File: config.mk
export PLATFORM = ihp-sg13g2
export DESIGN_NAME = pulse_stretch
export DESIGN_NICKNAME = d
export VERILOG_FILES = /design/src/rtl/pulse_stretch.sv
export SDC_FILE = /design/constraint.sdc
export NUM_CORES = 1
export LEC_CHECK = 0
export ABC_AREA = 1
export BUFFER_PORTS_ARGS = -buffer_cell sg13g2_buf_2
export CORE_AREA = 18 18 81 84
export CTS_CLUSTER_DIAMETER = 50
export DETAILED_ROUTE_END_ITERATION = 7
export DIE_AREA = 0 0 99 102
export PLACE_DENSITY = 0.78
export SETUP_SLACK_MARGIN = 0.02
export SLEW_MARGIN = 20
export SYNTH_ARGS = -nofsm -noshare
export SYNTH_HDL_FRONTEND = slang
export SYNTH_SLANG_ARGS = --single-unit
File: constraint.sdc
create_clock -name clk -period 2.6 [get_ports clk]
set_input_delay 0 -clock clk [delete_from_list [all_inputs] [get_ports clk]]
set_output_delay 0 -clock clk [all_outputs]
set_load 0.02 [all_outputs]
File: src/rtl/pulse_stretch.sv
// pulse_stretch: stretches one-cycle press pulses into HOLD/GAP bursts with a saturating replay queue (option: STRETCH_RETRIGGER_EN)
module pulse_stretch #(
  parameter int HOLD_CYCLES = 8,
  parameter int GAP_CYCLES  = 4,
  parameter int CNT_W       = 16,
  parameter int PEND_W      = 2
) (
  input  logic              clk,
  input  logic              clear,
  input  logic              in_pulse,
  output logic              out_level,
  output logic              busy,
  output logic [PEND_W-1:0] pending,
  output logic              overflow
);
  typedef enum logic [1:0] {IDLE, HOLD, GAP} state_t;
  localparam logic [CNT_W-1:0]  HOLD_LD  = CNT_W'(HOLD_CYCLES - 1);
  localparam logic [CNT_W-1:0]  GAP_LD   = CNT_W'(GAP_CYCLES - 1);
  localparam logic [PEND_W-1:0] PEND_MAX = '1;
  state_t            state_q, state_d;
  logic [CNT_W-1:0]  timer_q, timer_d;
  logic [PEND_W-1:0] pend_q, pend_d;
  logic              ovf_q, ovf_d, out_q, busy_q;
  logic              tz, retrig, inc, dec;
  assign tz = timer_q == '0;
`ifdef STRETCH_RETRIGGER_EN
  assign retrig = in_pulse && state_q == HOLD;
`else
  assign retrig = 1'b0;
`endif
  assign inc = in_pulse && state_q != IDLE && !retrig;
  assign dec = state_q == GAP && tz && (pend_q != '0 || in_pulse);
  // next state, timer reload/countdown and queue bookkeeping
  always_comb begin
    state_d = state_q;
    timer_d = timer_q;
    pend_d  = pend_q;
    ovf_d   = ovf_q;
    case (state_q)
      IDLE: if (in_pulse) begin
        state_d = HOLD;
        timer_d = HOLD_LD;
      end
      HOLD: if (retrig) timer_d = HOLD_LD;
      else if (tz) begin
        state_d = GAP;
        timer_d = GAP_LD;
      end else timer_d = timer_q - 1'b1;
      GAP: if (tz) begin
        state_d = dec ? HOLD : IDLE;
        timer_d = dec ? HOLD_LD : '0;
      end else timer_d = timer_q - 1'b1;
      default: begin
        state_d = IDLE;
        timer_d = '0;
      end
    endcase
    if (inc && !dec) begin
      if (pend_q == PEND_MAX) ovf_d = 1'b1;
      else pend_d = pend_q + 1'b1;
    end else if (dec && !inc) pend_d = pend_q - 1'b1;
  end
  // state and registered outputs, cleared asynchronously
  always_ff @(posedge clk or posedge clear) begin
    if (clear) begin
      state_q <= IDLE;
      timer_q <= '0;
      pend_q  <= '0;
      ovf_q   <= 1'b0;
      out_q   <= 1'b0;
      busy_q  <= 1'b0;
    end else begin
      state_q <= state_d;
      timer_q <= timer_d;
      pend_q  <= pend_d;
      ovf_q   <= ovf_d;
      out_q   <= state_d == HOLD;
      busy_q  <= state_d != IDLE;
    end
  end
  assign out_level = out_q;
  assign busy      = busy_q;
  assign pending   = pend_q;
  assign overflow  = ovf_q;
endmodule

# Word-level counts from Yosys, hierarchy flattened
# Index checks and enable logic that the tools add are counted.
# totals
regBits	23
elab_cells	44
output_inout_bits	5
# op_classes
muxes	13
n_addsub	3
reduce_logical	16
n_eq_ne	6
# ops
operator	n
2-to-1 mux 16 bit	3
case mux 16 bit (3 select lines)	1
logical NOT 16 bit	1
subtractor 16 x 1 -> 16 bit (second input constant)	1
2-to-1 mux 2 bit	6
nonzero test 2 bit	4
case mux 2 bit (3 select lines)	1
logical AND 1 bit	5
== test 2 x 1 -> 1 bit (second input constant)	2
== test 2 bit (second input constant)	2
!= test 2 bit (second input constant)	2
AND reduction 2 bit	2
2-to-1 mux 3 bit	1
adder 2 x 1 -> 2 bit (second input constant)	1
logical NOT 1 bit	2
logical NOT 2 bit	1
subtractor 2 x 1 -> 2 bit (second input constant)	1
logical OR 1 bit	1
2-to-1 mux 1 bit	1

# Depth between registers and ports, before layout
# Gate-level depths: netlist of run 1.
# depth
ltp_word	7
mapped_depth	13

# Worst setup path before layout of run 1
# OpenSTA, ideal clock, no wires.
# synth_path
kind	register to register
start	register timer_q[0]
end	register pend_q[0] (netlist: pending[0])
slack_ns	0.905
stages_incl_launch_ff	13
t_arrival_ns	1.575
setup_ns	0.120
synth_period_minus_slack_ns	1.695
n_path_buf	0
path_cell_list	dfrbpq_1 -> nor2_2 -> nand4_1 -> nor3_2 -> nand3_1 -> nor3_2 -> nand3_1 -> nor3_2 -> nand3_1 -> nand4_1 -> nand2_2 -> nand2b_1 -> nand2_1
# synth_between
elab_chain_cells	7
word_cells_on_any_way	10
classes_between	eq/ne: 1; mux: 1; reduce/logical: 8
# synth_rtl
element	line_no	rtl
start: declaration	21	logic [CNT_W-1:0] timer_q, timer_d;
start signal: assignment	74	timer_q <= timer_d;
logical NOT 16 bit (*)	25	assign tz = timer_q == '0;
logical AND 1 bit (*) (2 in series)	32	assign dec = state_q == GAP && tz && (pend_q != '0 || in_pulse);
logical NOT 1 bit	58	if (inc && !dec) begin
logical AND 1 bit	58	
!= test 2 bit (no line) or nonzero test 2 bit (tied branches)	--	
AND reduction 2 bit (no line)	--	
end signal: assignment	75	pend_q <= pend_d;
end: declaration	22	logic [PEND_W-1:0] pend_q, pend_d;
# Every way passes the cells marked *; elsewhere a longest branch is shown, timed or not.
# A chain may end at the register's enable or synchronous reset.

# Worst setup path in the final report of run 1
# layout_path
start	register timer_q[0]
end	register timer_q[9]
# layout_between
elab_chain_cells	3
word_cells_on_any_way	5
classes_between	add/sub: 1; mux: 3; reduce/logical: 1
# layout_rtl
element	line_no	rtl
subtractor 16 x 1 -> 16 bit or logical NOT 16 bit (tied branches)	48, 52, 25	
2-to-1 mux 16 bit (on tied branches)	49, 45	
case mux 16 bit (3 select lines) (*)	39	case (state_q)
# Marked as above.

==> results of run 1 <==
cells in the final DEF, fill, tap and decap left out, types with 2 or more instances in the layout:
cell and instances:
inv_1 28, nand2b_1 7, nor2_1 12, xnor2_1 4, nand2_1 14, nand2_2 2
nand4_1 3, buf_2 12, nor3_2 3, nand3_1 7, a21oi_1 12, buf_1 4
o21ai_1 24, nor2b_1 2, dfrbpq_1 22
cell type report:
cell class	count	area [sq um]
sequential	22	1080
fill	226	1790
inverter	27	149
multi-input combinational	92	842
timing repair buffer	11	92.5
clock inverter	2	10.9
clock buffer	5	45.4
per-layer routing:
layer	GRT usage (%)	wire length (microns)	part of all wire [%]
Metal4	0	92	3.0
Metal3	7.36	1270	42
Metal5	0	0	0
Metal2	12.5	1690	55
flip-flops by register name (all words and copies together), names as in the netlist:
| register | count |
|---|---|
| busy | 1 |
| pending | 2 |
| state_q | 2 |
| overflow | 1 |
| timer_q | 16 |
final timing paths:
check / depth (start not counted) / endpoint / startpoint
min reg2reg: 2 / overflow / overflow
min in group asynchronous: 2 / timer_q[3] / clear
max reg2reg: 13 / timer_q[9] / timer_q[0]
min: 3 / overflow / in_pulse
max in group asynchronous: 3 / timer_q[13] / clear
max: 13 / timer_q[9] / timer_q[0]
Yosys cell counts, drive strengths merged:
| cell | count |
|---|---|
| inv | 27 |
| o21ai | 24 |
| dfrbpq | 22 |
| nand2 | 16 |
| nor2 | 13 |
| a21oi | 12 |
| nand2b | 7 |
| nand3 | 7 |
| xnor2 | 4 |
| nand4 | 3 |
| nor3 | 3 |
| buf | 2 |
| nor2b | 2 |
| and2 | 1 |
tightest hold or removal path, cell delays in order:
cell,delay (ns)
buf_2,0.08
nand3_1,0.07
o21ai_1,0.06
metrics by stage:
stage          hold WS, ns  util, %  setup WS [ns]  total power, mW  cells
2_1_floorplan        0.125        -          0.905            0.499    143
3_3_place_gp         0.243     53.9          0.693            0.519    152
3_5_place_dp         0.245     53.9          0.584            0.522    152
4_1_cts             0.0330     55.3          0.542            0.632    159
5_1_grt             0.0493     55.3          0.202            0.654    159
6_report            0.0441     55.3          0.504            0.628    159
logic make-up (layout without fill, tap and decap cells):
logic type,Yosys count,in the layout,synth area share [%]
compound gates,36,36,15.6
xor+xnor,4,4,2.78
buf+inv,29,45,8.16
flops,22,22,51.6
simple gates,52,52,21.9
report_power, final:
part / total, mW / switching, mW / internal (mW)
logic: 0.0636 / 0.0372 / 0.0264
clock network: 0.114 / 0.0734 / 0.0408
registers: 0.450 / 0.0104 / 0.439
==> flow_summary.ini, run 1 <==
[routing]
post_drt_via_cell_ratio = 5.89
first_pass_iters = 4
wl_mm = 3.05
num_vias = 936
drt_iter0_drc = 63
final_antenna_net_count = 0
drc = 0
wire_per_inst_microns = 19.2

[global_routing]
grt.overflow.total = 0
grt_first_pass_wirelength_mm = 5.29
grtUsageTotal_pct = 4.84
grt_pass1_vias = 951
grt_max_degree = 9
antenna_found_initial = 0

[sta]
skew_ns = 0.0152
setup_tns_ns = 0
max-slew-margin-rel_pct = 90.1
period_share_pct = 80.6
worstMarginPinSlew_ns = 0.247
setup_viol = 0
max_freq_mhz = 477
finalHoldViolations = 0
drv_fanout = 0
grt_setup_unrepaired = no
final_max_slew_viol_count = 0
timing.final.crit_period_ns = 2.10

[synthesis]
ys_ff_latch = 22
netlist.area_leader.share_pct = 51.6
netlist_area_sq_um = 2090
ys_seq_area_share_pct = 51.6
yosysUniqueCellTypes = 18
syn_avg_cell_area_sq_um = 14.6
synth_area_leaders = dfrbpq_1, o21ai_1, inv_1
syn-num-nets = 146
synthCells = 143
yosysTopAreaCell = dfrbpq_1
yosysWarnings = 1

[die]
die_h_microns = 102
rows = 17
core_sq_um = 4010
pin_count = 8
die_w_microns = 99
taps = 0
start_util_pct = 52.1
dieArea_sq_um = 10100

[worst_hold_path]
hp-class = primary input to flop

[worst_setup_path]
crit_path_end_kind = flop
critical_path_required_ns = 2.67
critPathKind = flop to flop
path_max_fanout = 7
slowest_stage = nand4_1
crit_arrival_ns = 2.17
crit_buf_inv = 2
r2r_setup_slack_ns = 0.50
cp-start-kind = flop
max_stage_delay_ns = 0.23
crit_chain = nor2_2, nand4_1, nor3_2, nand3_1, nor3_2, nand3_1, nor3_2, nand2_1, inv_1, nor2b_1, buf_1, o21ai_1, o21ai_1
cp_common_cell = nor3_2
cpLargestDelayFamily = simple AND/OR/NAND/NOR gates

[cts]
cts.path.max_buffers = 2
cts_resized = 0
clkTransAtPathRegs_ns = 0.07
clock_latency_ns = 0.20
cts_sinks = 22
h-tree-depth = 2
clockRootBuffer = buf_2
cts_setup_buffers = 0
cts_tree = built
cts_buffers = 5
holdBufCountCts = 0

[place]
postPlaceCellArea_sq_um = 2160
place_congestion = 0.456
numPortBuffers = 7
dp_hpwl_mm = 2.26

[pwr]
leakage_nw = 122
power_density_nw_per_um2 = 283
peakVddDrop_mv = 1.59

[job]
maxCapViolations = 0

[outcome]
outcome = finished clean

[finish]
final_cell_area_sq_um = 2220
syn_to_final_growth_pct = 6.08
diodes = 0
finalNetCount = 162
drive_gt1_share_pct = 11.9
Note: power is estimated with default switching activity, not from simulation.
==> inputs of run 2 (changes only) <==
Settings changed: CORE_AREA 18 18 81 84 to unset, CORE_UTILIZATION set to 52, DIE_AREA 0 0 99 102 to unset, PLACE_DENSITY 0.78 to 0.79.
Clock period 2.6 ns to 1.9 ns, I/O delays scaled along.
==> run 2 against run 1 <==
  * Combinational power up 38%
  * Critical path depth unchanged
  * First-iteration DRC count up 86%
  * Largest cell class unchanged
  * Via count up 12%
  * Highest routed layer unchanged
  * Global-route usage up 0.23 points
  * The flow now finishes with violations (negative setup slack)
==> flow_summary.ini, run 2 (synthesized netlist as in run 1, its figures left out) <==
[cts]
cts_buffers = 5
clockRootBuffer = buf_2
h-tree-depth = 2
clkTransAtPathRegs_ns = 0.07
cts.path.max_buffers = 2
cts_tree = built
clock_latency_ns = 0.20
cts_sinks = 22

[place]
postPlaceCellArea_sq_um = 2180
numPortBuffers = 7
dp_hpwl_mm = 2.24
place_congestion = 0.456

[finish]
largest_reg_flops = 16
drive_gt1_share_pct = 19.0
finalNetCount = 177
utilization_pct = 62.8
diodes = 0
layout_commonest_cell = inv_1
layout_common_cells = inv_1, o21ai_1, dfrbpq_1
syn_to_final_growth_pct = 14.2
registers.top_by_ff_count = timer_q
final_cell_area_sq_um = 2390

[worst_setup_path]
critPathKind = flop to flop
reg2reg_from = timer_q[1]
cp-start-kind = flop
max_stage_delay_ns = 0.21
reg2reg_to = timer_q[1]
crit_chain = nor2_2, nand4_1, nor3_2, nand3_1, nor3_2, nand3_1, nor3_2, buf_1, nand3_1, buf_1, nand2_2, a21oi_2, a21oi_2
crit_arrival_ns = 2.03
crit_path_end_kind = flop
critical_path_required_ns = 1.98
path_max_fanout = 5
slowest_stage = dfrbpq_2
worst-r2r-cell-count = 13
r2r_setup_slack_ns = -0.05

[sta]
grt_setup_unrepaired = yes
worstMarginPinSlew_ns = 0.230
max-slew-margin-rel_pct = 90.8
skew_ns = 0.00962
fin_ws_ns = -0.0497
drv_fanout = 0
final_max_slew_viol_count = 0
max_freq_mhz = 513
timing.final.crit_period_ns = 1.95
finalHoldViolations = 0
period_share_pct = 103
setup_viol = 7

[global_routing]
grtUsagemetal3_pct = 8.24
grtUsagemetal4_pct = 0
grtUsageTotal_pct = 5.06
grt.busiest_layer = Metal2
antenna_found_initial = 0
grt_max_degree = 9
grt_first_pass_wirelength_mm = 5.18
grt.overflow.total = 0
use_metal2_pct = 12.6
grt_pass1_vias = 963

[outcome]
outcome = complete, but fails checks
violations = negative setup slack

[worst_hold_path]
hold_path_depth = 3
hold_path_startpoint = in_pulse
min_to = overflow
hp-class = primary input to flop

[pwr]
internal_power_uw = 695
peakVddDrop_mv = 3.16
leakage_nw = 100
clkPwrFrac_pct = 17.8
p_seq_share_pct = 71.9
p_sw_uw = 162
swShare_pct = 18.9
pwr-share-comb_pct = 10.2
power_density_nw_per_um2 = 359

[routing]
post_drt_via_cell_ratio = 6.02
drt_iter0_drc = 117
final_antenna_net_count = 0
wire_per_inst_microns = 19.3
wl_mm = 3.36
drc = 0
first_pass_iters = 4
num_vias = 1047

[die]
taps = 0
core_sq_um = 3800
pin_count = 8
rows = 16
die_h_microns = 98.4
dieArea_sq_um = 9680
start_util_pct = 55.0
die_w_microns = 98.4

[job]
maxCapViolations = 0
run 2: final cells by class:
cell class	count	area (sq um)
repair buffers	26	209
multi-input cells	92	891
clock buffers	5	45.4
flip-flops and latches	22	1080
inverters	27	151
clock inverters	2	10.9
fillers	202	1420
run 2: power by group through the flow:
| stage | Sequential, mW | Combinational (mW) | Clock, mW |
|---|---|---|---|
| 2_1_floorplan | 0.633 | 0.0500 | 0 |
| 3_3_place_gp | 0.624 | 0.0874 | 0 |
| 3_5_place_dp | 0.625 | 0.0872 | 0 |
| 4_1_cts | 0.615 | 0.0878 | 0.158 |
| 5_1_grt | 0.617 | 0.0968 | 0.182 |
| 6_report | 0.616 | 0.0877 | 0.153 |
run 2: worst max path at each step:
| stage | start | to | slack (ns) | depth (start not counted) |
|---|---|---|---|---|
| 5_1_grt | timer_q[1] | timer_q[2] | -0.14 | 13 |
| 6_report | timer_q[1] | timer_q[1] | -0.05 | 13 |
| 2_1_floorplan | timer_q[0] | pending[0] | 0.21 | 12 |
| 3_5_place_dp | timer_q[0] | timer_q[9] | 0.03 | 13 |
| 3_3_place_gp | timer_q[0] | pending[0] | 0.18 | 12 |
| 4_1_cts | timer_q[0] | timer_q[9] | 0.02 | 13 |
run 2: routing by layer:
metal / share of wire (%) / up-vias / wire length, microns
Metal1: - / 537 / -
Metal2: 50 / 467 / 1670
Metal4: 6.8 / 0 / 228
Metal3: 44 / 43 / 1460
Metal5: 0 / - / 0
run 2: timing repair:
| action | 4_1_cts | 5_1_grt |
|---|---|---|
| setup buffers | 1 | 12 |
| hold buffers | 0 | 0 |
| pin swaps | 1 | 6 |
| gates resized for setup | 0 | 13 |
| setup endpoints to repair | 4 | 20 |
run 2: critical path, delay by kind of cell (launching register included):
kind / cells / cell delay [ns]
AO/OA/AOI/OAI: 2 / 0.10
buffers and inverters: 2 / 0.23
flip-flops: 1 / 0.21
AND/OR/NAND/NOR: 9 / 1.28
run 2: through the flow:
step / instances / hold WS (ns) / power, mW / setup slack (ns) / setup TNS [ns]
floorplan: 143 / 0.125 / 0.683 / 0.205 / 0
global placement: 154 / 0.242 / 0.711 / 0.180 / 0
detailed placement: 154 / 0.243 / 0.712 / 0.0311 / 0
CTS: 162 / 0.0226 / 0.861 / 0.0227 / 0
global route: 174 / 0.0325 / 0.895 / -0.139 / -0.986
finish: 174 / 0.0377 / 0.857 / -0.0497 / -0.213
